### src/rtl/prio_arb_mux.sv
// Registered valid/ready arbiter-mux: picks one source channel per cycle
// (fixed priority or round-robin) and holds the winning beat in an output register.
module prio_arb_mux #(
   parameter int INPUTS      = 19,
   parameter int WIDTH       = 32,
   parameter int ROUND_ROBIN = 0,
   parameter int IDXW        = (INPUTS > 1) ? $clog2(INPUTS) : 1
) (
   input  logic                           clk,
   input  logic                           rst,
   input  logic [INPUTS-1:0]              i_valid,
   input  logic [INPUTS-1:0][WIDTH-1:0]   i_data,
   output logic [INPUTS-1:0]              i_ready,
   output logic                           o_valid,
   output logic [WIDTH-1:0]               o_data,
   output logic [IDXW-1:0]                o_index,
   output logic [INPUTS-1:0]              o_grant,
   input  logic                           o_ready
);

   logic                 o_valid_q, o_valid_d;
   logic [WIDTH-1:0]     o_data_q, o_data_d;
   logic [IDXW-1:0]      o_index_q, o_index_d;
   logic [INPUTS-1:0]    o_grant_q, o_grant_d;
   logic [IDXW-1:0]      ptr_q, ptr_d;

   logic                 load;
   logic [INPUTS-1:0]    hi_mask;
   logic [INPUTS-1:0]    masked;
   logic [INPUTS-1:0]    sel;
   logic [IDXW-1:0]      win;
   logic [INPUTS-1:0]    win_oh;
   logic [WIDTH-1:0]     win_data;

   // Requests at or above ptr take precedence; otherwise wrap to the lowest index.
   // With ptr pinned at 0 this collapses to plain fixed priority.
   always_comb begin
      hi_mask = '0;
      for (int k = 0; k < INPUTS; k++) begin
         hi_mask[k] = (k >= int'(ptr_q));
      end
      masked = i_valid & hi_mask;
      sel    = (|masked) ? masked : i_valid;

      win = '0;
      for (int k = INPUTS - 1; k >= 0; k--) begin
         if (sel[k]) win = IDXW'(k);
      end

      win_oh   = '0;
      win_data = '0;
      for (int k = 0; k < INPUTS; k++) begin
         if (win == IDXW'(k)) begin
            win_oh[k] = 1'b1;
            win_data  = i_data[k];
         end
      end
   end

   assign load    = ~o_valid_q | o_ready;
   assign i_ready = win_oh & i_valid & {INPUTS{load & ~rst}};

   always_comb begin
      o_valid_d = o_valid_q;
      o_data_d  = o_data_q;
      o_index_d = o_index_q;
      o_grant_d = o_grant_q;
      ptr_d     = ptr_q;
      if (load) begin
         if (|i_valid) begin
            o_valid_d = 1'b1;
            o_data_d  = win_data;
            o_index_d = win;
            o_grant_d = win_oh;
            if (ROUND_ROBIN != 0) begin
               ptr_d = (win == IDXW'(INPUTS - 1)) ? '0 : win + IDXW'(1);
            end else begin
               ptr_d = '0;
            end
         end else begin
            o_valid_d = 1'b0;
         end
      end
   end

   always_ff @(posedge clk) begin
      if (rst) begin
         o_valid_q <= 1'b0;
         o_data_q  <= '0;
         o_index_q <= '0;
         o_grant_q <= '0;
         ptr_q     <= '0;
      end else begin
         o_valid_q <= o_valid_d;
         o_data_q  <= o_data_d;
         o_index_q <= o_index_d;
         o_grant_q <= o_grant_d;
         ptr_q     <= ptr_d;
      end
   end

   assign o_valid = o_valid_q;
   assign o_data  = o_data_q;
   assign o_index = o_index_q;
   assign o_grant = o_grant_q;

endmodule

### config.mk
export PLATFORM = asap7
export DESIGN_NAME = prio_arb_mux
export DESIGN_NICKNAME = d
export VERILOG_FILES = /design/src/rtl/prio_arb_mux.sv
export SDC_FILE = /design/constraint.sdc
export NUM_CORES = 1
export LEC_CHECK = 0
export BUFFER_PORTS_ARGS = -buffer_cell BUFx3_ASAP7_75t_R
export CORE_AREA = 1 1 23.4 23.6
export CORNER = TC
export DETAILED_ROUTE_END_ITERATION = 10
export DIE_AREA = 0 0 24.4 24.6
export PLACE_DENSITY = 0.52
export SLEW_MARGIN = 20
export SYNTH_ARGS = -nofsm -noshare
export SYNTH_HDL_FRONTEND = slang
export SYNTH_SLANG_ARGS = --single-unit
### constraint.sdc
# times in ps, capacitances in fF
create_clock -name clk -period 655 [get_ports clk]
set_input_delay 196.5 -clock clk [delete_from_list [all_inputs] [get_ports clk]]
set_output_delay 196.5 -clock clk [all_outputs]
set_load 3 [all_outputs]
# After elaboration in Yosys (flattened, before gate mapping)
# Index checks and enable logic that the tools add are counted.
# word_totals
in_bits,630
wordCells,89
register_bits,57
out_inout_bits,76
# op_classes
n_eq_ne,18
reduce_logical,3
muxes,58
bitwise_logic,6
# ops
op,count
$mux 32,19
$mux 5,19
$eq 5x4->1 const B,8
$and 19x19->19,2
$eq 5x3->1 const B,4
$mux 1,20
$reduce_or 19->1,1
$eq 5x5->1 const B,3
$eq 5x2->1 const B,2
$eq 5x1->1 const B,1
$logic_not 5->1,1
$not 1->1,2
$reduce_and 2->1,1
$and 1x1->1,1
$or 1x1->1,1

# Logic depth before layout (Yosys ltp)
# Gate-level depths: netlist of run 1.
# depth
ltp_word,39
depth_mapped,13
mapped_depth_nobuf,10

# Least setup slack after synthesis of run 1
# No wires, ideal clock.
# synth_path
path_type,input port to output port
start,input port i_valid[11]
end,output port i_ready[13]
n_path_buf,3
required_time_ps,458.5
arrival_time_ps,484.0
stages,9
path_slack_ps,-25.5
path_cell_list,OR4x1 -> AO21x1 -> AO21x2 -> NAND2x1 -> BUFx2 -> BUFx2 -> AND3x1 -> BUFx2 -> AND2x2
# synth_between
elab_chain_len,16
# synth_lines
item,line,rtl
from (decl),11,"input logic [INPUTS-1:0] i_valid,"
$mux 5 (12 in series),47,if (sel[k]) win = IDXW'(k);
$eq 5x4->1,53,if (win == IDXW'(k)) begin
$mux 1,53,
$and 19x19->19 (2 in series),61,assign i_ready = win_oh & i_valid & {INPUTS{load & ~rst}};
to (decl),13,"output logic [INPUTS-1:0] i_ready,"
# No other way between the ends.

# Worst setup path in the final report of run 1
# layout_path
start,input port i_valid[10]
end,output port i_ready[13]
# layout_between
elab_chain_len,15
# layout_lines
item,line
$mux 5 (11 in series),47
$eq 5x4->1,53
$mux 1,53
$and 19x19->19 (2 in series),61
# No other way between the ends.

==> results.ini, run 1 <==
[synthesis]
synth-simple-area-share = 0.217
synth_adder_area_share = 0
synth_commonest_cells = 156 x AO21x1, 143 x OA211x2, 114 x BUFx2, 71 x INVx1, 71 x OA21x2
syn_inst = 1128
yosysWarnings = 1
ys_seq_elements = 57
syn-cell-area_um2 = 124
synth_xor_area_frac = 0
synth_flop_cell = DFFHQNx1
synth_top_area_frac = 0.135
synth_area_per_cell_um2 = 0.110
yosysSeqAreaShare = 0.134
yosysMostFrequentCell = AO21x1
ys_types = 34
ys_async_sr_fraction = 0
synth_compound_area_frac = 0.552
synth_area_leaders = OA211x2 13%, DFFHQNx1 13%, AO21x1 11%
synth_area_leader_cell = OA211x2
synth_nets = 1758
synth_comb_area_leader = compound AO/OA/AOI/OAI gates

[critical_path]
r2r_cells = 8
crit_fanout = 6
worstSetupStartpointType = input port
reg2reg_slack_ps = 314
critPathRequiredTime_ps = 459
r2r-end = o_data[2]$_SDFFE_PP0P_
crit_arrival_ps = 444
worstReg2RegStart = o_valid$_SDFFE_PP0P_
crit_type = input port to output port
cpPeakStageDelay_ps = 44
slowest_stage = AND3x1
crit_path_cell_trace = BUFx3, OR3x1, OA222x2, AO21x1, NAND2x1, AND3x1, AND2x2, BUFx3
crit_top_cell = BUFx3
cp-end-kind = output port

[global_route]
grt_pass1_wl_mm = 10.2
use_m3 = 0.244
use_m4 = 0.0777
use_m2 = 0.308
grt_busiest_layer = M2
grt.total_usage = 0.143
grt_pass1_vias = 15100
grt_max_degree = 66
grt.overflow.total = 0

[clocking]
cts_setup_buffers = 0
clock-root-buffer = BUFx8
htreeDepth = 3
cts_made_buffers = 9
clk_latency_ps = 57
clk_path_buf_depth = 2
cts_resized = 0
cts_hold_buf = 0
cts_tree = built
path_clk_slew_ps = 15
clock_sinks = 57

[floorplan]
ios = 706
die_y_um = 24.6
num_rows = 83
start_util = 0.247
coreArea_um2 = 501
die_area_um2 = 600
fp.dieW_um = 24.4

[detailed_routing]
drc_errors = 0
vias_per_cell = 8.54
vias = 16600
postRouteAntennaNets = 0
drtIter0Drc = 460
wl_per_cell_um = 3.83
dr.pass1.iters = 4
wl_mm = 7.46

[min_path]
holdPathEnd = o_grant[9]$_SDFFE_PP0P_
min_from = o_grant[9]$_SDFFE_PP0P_
hp-class = flip-flop to flip-flop
hold_path_depth = 2

[timing]
fmax_ghz = 1.56
finalSetupViolations = 0
finalHoldViolations = 0
tns_ps = 0
holdWs_ps = 69.3
finalCritPeriodShare = 0.977
fin_skew_ps = 3.00
slew_headroom = 0.383
worst_pin_slew_ps = 197
rsz0062_at_grt = no
slew_violations = 0
fin_crit_ps = 640

[placed_design]
gp_congestion = 0.619
hpwl_mm = 6.09
placed_cell_area_um2 = 186
port_buffers = 705

[power]
powerDensity_mw_per_mm2 = 2720
static-leakage-power_uw = 0.206
irDropWorstVdd_v = 0.00132
p_total_uw = 516

[finish]
final_area_um2 = 190
utilization = 0.379
fin_nets = 2407
syn_to_final_growth_pct = 53.5
drive_above_1_share = 0.675
n_antenna_cell = 0

[run]
max_cap_violations = 0

[status]
status = finished clean

layer usage:
metal	share of wire	vias to the layer above	wire (um)
M7	0	-	0
M6	0.00080	4	6
M5	0.097	12	724
M4	0.14	546	1060
M3	0.40	1739	3000
M2	0.36	8563	2670
M1	-	5766	-
kinds of logic (layout without fill, tap and decap cells):
kind of cell,count (synthesis),after routing
and+or+nand+nor,296,296
DFF,57,57
buffers and inverters,191,845
AOI/OAI and AO/OA,584,584
per-stage QoR:
step	instances	setup WS [ps]
6_report	1948	15.0
3_3_place_gp	1932	24.9
4_1_cts	1948	23.0
5_1_grt	1948	14.8
2_1_floorplan	1128	-0.499
3_5_place_dp	1932	23.1
worst max path at each step:
stage,from,end,cells after the start
after global routing,i_valid[10],i_ready[13],8
after detailed placement,i_valid[10],i_ready[13],8
after floorplan,i_valid[11],i_ready[13],9
final,i_valid[10],i_ready[13],8
after global placement,i_valid[10],i_ready[13],8
after CTS,i_valid[10],i_ready[13],8
layout make-up:
class,count,area [um2]
Clock inverter,1,0.321
Clock buffer,15,3.41
Tap cell,166,4.84
Fill cell,2625,311
Timing Repair Buffer,757,66.4
Multi-Input combinational cell,880,95.1
Inverter,72,3.18
Sequential cell,57,16.6
worst max-delay path: cells and delay by family:
| family | cells | cell delay, ps |
|---|---|---|
| AND/OR/NAND/NOR | 4 | 136 |
| buffers and inverters | 2 | 40 |
| AO/OA/AOI/OAI | 2 | 68 |
state kept, by name, indices dropped and copies added, names as in the netlist:
name / cells
o_index: 5
o_valid: 1
o_data: 32
o_grant: 19
cell usage in the layout, fill, tap and decap left out, drive strengths merged, types with 45 or more instances in the layout:
| cell type | netlist | routed |
|---|---|---|
| OA21 | 71 | 71 |
| DFFHQN | 57 | 57 |
| BUF | 119 | 772 |
| INV | 72 | 72 |
| OA211 | 143 | 143 |
| OR3 | 58 | 58 |
| AO21 | 175 | 175 |
| AND3 | 45 | 45 |
| AND2 | 54 | 54 |
| OR2 | 50 | 50 |
power by group:
part | total (uW) | internal (uW) | leakage [uW] | switching, uW
Combinational | 239 | 146 | 0.188 | 92.4
Sequential | 117 | 114 | 0.0129 | 2.83
Clock | 160 | 109 | 0.00519 | 51.2
Total | 516 | 369 | 0.206 | 146
(Power assumes the default switching activity.)
==> run 2: changes to the inputs <==
--- a/config.mk
+++ b/config.mk
@@ -8,6 +8,7 @@
 export BUFFER_PORTS_ARGS = -buffer_cell BUFx3_ASAP7_75t_R
 export CORE_AREA = 1 1 23.4 23.6
 export CORNER = TC
+export CTS_BUF_LIST = BUFx16f_ASAP7_75t_R
 export DETAILED_ROUTE_END_ITERATION = 10
 export DIE_AREA = 0 0 24.4 24.6
 export PLACE_DENSITY = 0.52
==> run 2 against run 1 <==
Via count is essentially flat; wire length is essentially flat; die area is the same; sequential power hardly changed; critical endpoint unchanged.
==> results.ini, run 2 (synthesis results as in run 1) <==
[status]
status = finished clean

[finish]
layout_common_cells = 754 x BUFx3, 156 x AO21x1, 143 x OA211x2
drive_above_1_share = 0.675  ; unchanged
multi_input_area_um2 = 95.1  ; unchanged
regArea_um2 = 16.6  ; unchanged
final_area_um2 = 191  ; +0.32%
n_antenna_cell = 0  ; unchanged
fin_nets = 2407  ; unchanged
largest_register_ffs = 32  ; unchanged
mostFrequentLayoutCell = BUFx3
syn_to_final_growth_pct = 54.0
final.fill_count = 2622  ; -0.11%
stdcell_count = 1948  ; unchanged

[min_path]
hp-class = flip-flop to flip-flop
min_from = o_grant[9]$_SDFFE_PP0P_
hold_path_depth = 2  ; unchanged
holdPathEnd = o_grant[9]$_SDFFE_PP0P_

[global_route]
grt.overflow.total = 0  ; unchanged
grt_pass1_wl_mm = 10.2  ; about the same
grt_pass1_vias = 15100  ; unchanged
grt.total_usage = 0.143  ; -0.000171
grt_max_degree = 66  ; unchanged

[timing]
fin_skew_ps = 5.14  ; +2.14 ps
slew_headroom = 0.388  ; +0.00484
finalHoldViolations = 0  ; unchanged
rsz0062_at_grt = no
holdWs_ps = 69.6  ; +0.328 ps
finalCritPeriodShare = 0.973  ; -0.00373
worst_pin_slew_ps = 196  ; -1.55 ps
fmax_ghz = 1.57  ; +0.38%
slew_violations = 0  ; unchanged
fin_crit_ps = 638  ; -2.45 ps
finalSetupViolations = 0  ; unchanged

[detailed_routing]
dr.pass1.iters = 5  ; +1
drtIter0Drc = 423  ; -8.0%
postRouteAntennaNets = 0  ; unchanged
wl_mm = 7.47  ; about the same
vias = 16600  ; +0.048%
vias_per_cell = 8.54  ; about the same
drc_errors = 0  ; unchanged
wl_per_cell_um = 3.83  ; about the same

[power]
power_switching_uw = 155  ; +5.8%
pwr-share-comb = 0.439  ; -0.024
internal_power_uw = 388  ; +5.2%
switching_share = 0.285  ; +0.00112
static-leakage-power_uw = 0.207  ; +0.61%
irDropWorstVdd_v = 0.00132  ; about the same
powerDensity_mw_per_mm2 = 2850  ; +5.0%
power_frac_seq = 0.217  ; -0.010
clkPwrFrac = 0.344  ; +0.034

[placed_design]
port_buffers = 705  ; unchanged
hpwl_mm = 6.09  ; unchanged
dp_cells = 1932  ; unchanged
placed_cell_area_um2 = 186  ; unchanged
gp_congestion = 0.619  ; unchanged

[clocking]
cts_setup_buffers = 0  ; unchanged
cts_tree = built
htreeDepth = 3  ; unchanged
cts_hold_buf = 0  ; unchanged
path_clk_slew_ps = 11  ; -5 ps
clk_path_buf_depth = 2  ; unchanged
clk_latency_ps = 51  ; -6 ps
clock_sinks = 57  ; unchanged
cts_made_buffers = 9  ; unchanged
clock-root-buffer = BUFx16f
cts_resized = 0  ; unchanged

[floorplan]
die_area_um2 = 600  ; unchanged
start_util = 0.247  ; unchanged
fp.dieW_um = 24.4  ; unchanged
coreArea_um2 = 501  ; unchanged
num_rows = 83  ; unchanged
ios = 706  ; unchanged
die_y_um = 24.6  ; unchanged

[critical_path]
crit_type = input port to output port
worstReg2RegStart = o_valid$_SDFFE_PP0P_
critPathRequiredTime_ps = 459  ; about the same
r2r-end = o_data[8]$_SDFFE_PP0P_
reg2reg_slack_ps = 315  ; about the same
worstSetupStartpointType = input port
cp-end-kind = output port
r2r_cells = 8  ; unchanged
crit_arrival_ps = 441  ; -2 ps
crit_fanout = 6  ; unchanged

[run]
max_cap_violations = 0  ; unchanged

-- run 2: per-layer routing --
layer | GRT usage | wire length (um)
M3 | 0.245 | 3010
M4 | 0.0773 | 1080
M7 | 0 | 0
M2 | 0.307 | 2650
M6 | 0.000419 | 5
M5 | 0.0834 | 724
-- run 2: how the worst max path moves through the flow --
stage	startpoint	to	slack [ps]
floorplan	i_valid[11]	i_ready[13]	-0.5
global placement	i_valid[10]	i_ready[13]	25
detailed placement	i_valid[10]	i_ready[13]	23
CTS	i_valid[10]	i_ready[13]	23
global route	i_valid[10]	i_ready[13]	15
finish	i_valid[10]	i_ready[13]	17
-- run 2: per-stage QoR --
stage | total power (uW) | setup TNS [ps] | worst slack (ps) | utilization
detailed placement | 357 | 0 | 23.1 | 0.372
global placement | 357 | 0 | 24.9 | 0.372
finish | 543 | 0 | 17.4 | 0.380
global route | 558 | 0 | 14.8 | 0.380
floorplan | 232 | -0.499 | -0.499 | -
CTS | 544 | 0 | 23.0 | 0.380
-- run 2: power groups by stage --
stage | clock network, uW | registers, uW | logic (uW)
global placement | 0 | 120 | 237
global route | 193 | 118 | 247
CTS | 189 | 118 | 238
detailed placement | 0 | 120 | 237
finish | 187 | 118 | 239
floorplan | 0 | 120 | 112
-- run 2: layout make-up --
type | instances | share of cell area
Multi-Input combinational cell | 880 | 0.499
Timing Repair Buffer | 757 | 0.349
Sequential cell | 57 | 0.0872
Tap cell | 166 | 0.0254
Clock buffer | 12 | 0.0202
Inverter | 72 | 0.0167
Clock inverter | 4 | 0.00260
-- run 2: critical path, stage by stage --
cell and delay, ps:
BUFx3 19, OR3x1 30, OA222x2 37, AO21x1 30
NAND2x1 35, AND3x1 43, AND2x2 26, BUFx3 21
==> run 3: changes to the inputs <==
--- a/config.mk
+++ b/config.mk
@@ -6,12 +6,13 @@
 export NUM_CORES = 1
 export LEC_CHECK = 0
 export BUFFER_PORTS_ARGS = -buffer_cell BUFx3_ASAP7_75t_R
-export CORE_AREA = 1 1 23.4 23.6
+export CORE_AREA = 1.5 1.5 22.6 22.8
 export CORNER = TC
 export CTS_BUF_LIST = BUFx16f_ASAP7_75t_R
 export DETAILED_ROUTE_END_ITERATION = 10
-export DIE_AREA = 0 0 24.4 24.6
-export PLACE_DENSITY = 0.52
+export DIE_AREA = 0 0 24.1 24.3
+export PLACE_DENSITY = 0.57
+export SKIP_CTS_REPAIR_TIMING = 1
 export SLEW_MARGIN = 20
 export SYNTH_ARGS = -nofsm -noshare
 export SYNTH_HDL_FRONTEND = slang
==> run 3 against run 2 <==
Clock power down 19%; clock-buffer cell count down 3; fmax down 1.4%; worst setup slack worse by 8.9 ps; power down 6.7%; via count down 0.38%; final cell count down 0.82%; design area down 0.93%; wire length up 1.7%; sequential power about the same; utilization up 4.5 points; global-route usage up 0.26 points; critical path type unchanged; largest power group unchanged.
==> results.ini, run 3 (synthesis results as in run 1) <==
[status]
status = finished clean

[clocking]
clk_latency_ps = 51  ; about the same
path_clk_slew_ps = 10  ; about the same
htreeDepth = 3  ; unchanged
cts_tree = built
cts_made_buffers = 9  ; unchanged
clock-root-buffer = BUFx16f
clk_path_buf_depth = 2  ; unchanged
clock_sinks = 57  ; unchanged

[finish]
drive_above_1_share = 0.674  ; -0.00110
largest_register_ffs = 32  ; unchanged
fin_nets = 2403  ; -0.17%
mostFrequentLayoutCell = BUFx3
layout_common_cells = 750 x BUFx3, 156 x AO21x1, 143 x OA211x2
utilization = 0.426  ; +0.0453
n_antenna_cell = 0  ; unchanged
final.fill_count = 2445  ; -6.8%
syn_to_final_growth_pct = 52.6

[timing]
fin_skew_ps = 5.88  ; +0.739 ps
finalSetupViolations = 0  ; unchanged
tns_ps = 0  ; unchanged
fin_crit_ps = 646  ; +8.94 ps
slew_violations = 0  ; unchanged
rsz0062_at_grt = no
slew_headroom = 0.361  ; -0.0266
finalCritPeriodShare = 0.987  ; +0.0136
worst_pin_slew_ps = 204  ; +8.51 ps
fmax_ghz = 1.55  ; -1.4%
finalHoldViolations = 0  ; unchanged

[critical_path]
worstReg2RegStart = o_valid$_SDFFE_PP0P_
cp-end-kind = output port
cpPeakStageDelay_ps = 41  ; -2 ps
crit_buf_inv = 2  ; unchanged
crit_fanout = 6  ; unchanged
r2r_cells = 8  ; unchanged
reg2reg_slack_ps = 316  ; about the same
slowest_stage = AND3x1
critPathRequiredTime_ps = 459  ; about the same
crit_type = input port to output port
crit_path_cell_trace = BUFx3, OR3x1, OA222x2, AO21x1, NAND2x1, AND3x1, AND2x2, BUFx3
crit_family = simple AND/OR/NAND/NOR gates
crit_top_cell = BUFx3
worstSetupStartpointType = input port
r2r-end = o_data[5]$_SDFFE_PP0P_
crit_arrival_ps = 450  ; +9 ps

[floorplan]
num_rows = 78  ; -6.0%
die_area_um2 = 586  ; -2.4%
start_util = 0.279  ; +0.0320
die_y_um = 24.3  ; -1.2%
fp.dieW_um = 24.1  ; -1.2%
ios = 706  ; unchanged
coreArea_um2 = 444  ; -11%

[global_route]
grt.overflow.total = 0  ; unchanged
grt.total_usage = 0.146  ; +0.00264
grt_pass1_wl_mm = 10.2  ; -0.30%
grt_pass1_vias = 14700  ; -3.0%
grt_max_degree = 66  ; unchanged

[power]
p_total_uw = 507  ; -6.7%
powerDensity_mw_per_mm2 = 2690  ; -5.8%
static-leakage-power_uw = 0.205  ; -1.1%
irDropWorstVdd_v = 0.00122  ; -8.0%

[min_path]
holdPathEnd = o_index[3]$_SDFFE_PP0P_
hold_path_depth = 2  ; unchanged
hp-class = flip-flop to flip-flop
min_from = o_index[3]$_SDFFE_PP0P_

[detailed_routing]
wl_m4_mm = 1.22  ; +13%
dr.pass1.iters = 4  ; -1
postRouteAntennaNets = 0  ; unchanged
wl_mm = 7.59  ; +1.7%
drc_errors = 0  ; unchanged
vias = 16600  ; -0.38%
wl_per_cell_um = 3.93  ; +2.5%
drtIter0Drc = 386  ; -8.7%
vias_per_cell = 8.58  ; +0.44%
wl_m2_mm = 2.62  ; -1.1%
wl_m3_mm = 2.80  ; -6.9%

[placed_design]
gp_congestion = 0.640  ; +3.5%
port_buffers = 705  ; unchanged
hpwl_mm = 6.32  ; +3.7%

[run]
max_cap_violations = 0  ; unchanged

run 3: power by group:
group | leakage [uW] | switching (uW) | internal (uW)
sequential | 0.0129 | 2.83 | 115
combinational | 0.187 | 91.4 | 146
clock | 0.00494 | 55.1 | 96.2
total | 0.205 | 149 | 357
run 3: final cells by class:
cell class	instances	area, um2	area share
tap	156	4.55	0.0241
inverter	72	3.18	0.0168
multi-input combinational	880	95.1	0.504
clock buffer	9	2.89	0.0153
timing repair buffer	753	66.0	0.350
clock inverter	5	0.335	0.00178
sequential	57	16.6	0.0881
run 3: tightest hold or removal path: cells and delay by family (launching register included):
| kind | cells | cell delay [ps] |
|---|---|---|
| DFF | 1 | 51 |
| AOI/OAI and AO/OA | 1 | 24 |
| and+or+nand+nor | 1 | 9 |
run 3: worst max-delay path by stage:
stage                      from     endpoint  cells after the start
detailed placement  i_valid[10]  i_ready[13]                      8
global route        i_valid[10]  i_ready[13]                      8
floorplan           i_valid[11]  i_ready[13]                      9
global placement    i_valid[10]  i_ready[13]                      8
CTS                 i_valid[10]  i_ready[13]                      8
finish              i_valid[10]  i_ready[13]                      8
run 3: layer usage:
| metal | track usage | part of all wire | vias up |
|---|---|---|---|
| M1 | - | - | 5756 |
| M2 | 0.307 | 0.34 | 8548 |
| M3 | 0.234 | 0.37 | 1733 |
| M4 | 0.0897 | 0.16 | 531 |
| M5 | 0.101 | 0.12 | 6 |
| M6 | 0 | 0 | 0 |
| M7 | 0 | 0 | - |
run 3: metrics by stage:
| step | hold slack, ps | cell area, um2 | std cells | worst slack (ps) |
|---|---|---|---|---|
| 6_report | 72.1 | 189 | 1932 | 8.51 |
| 5_1_grt | 74.1 | 189 | 1932 | 2.87 |
| 4_1_cts | 72.2 | 189 | 1932 | 12.2 |
| 3_5_place_dp | 71.7 | 186 | 1918 | 12.2 |
| 3_3_place_gp | 69.7 | 186 | 1918 | 15.3 |
| 2_1_floorplan | 66.3 | 124 | 1128 | -0.499 |
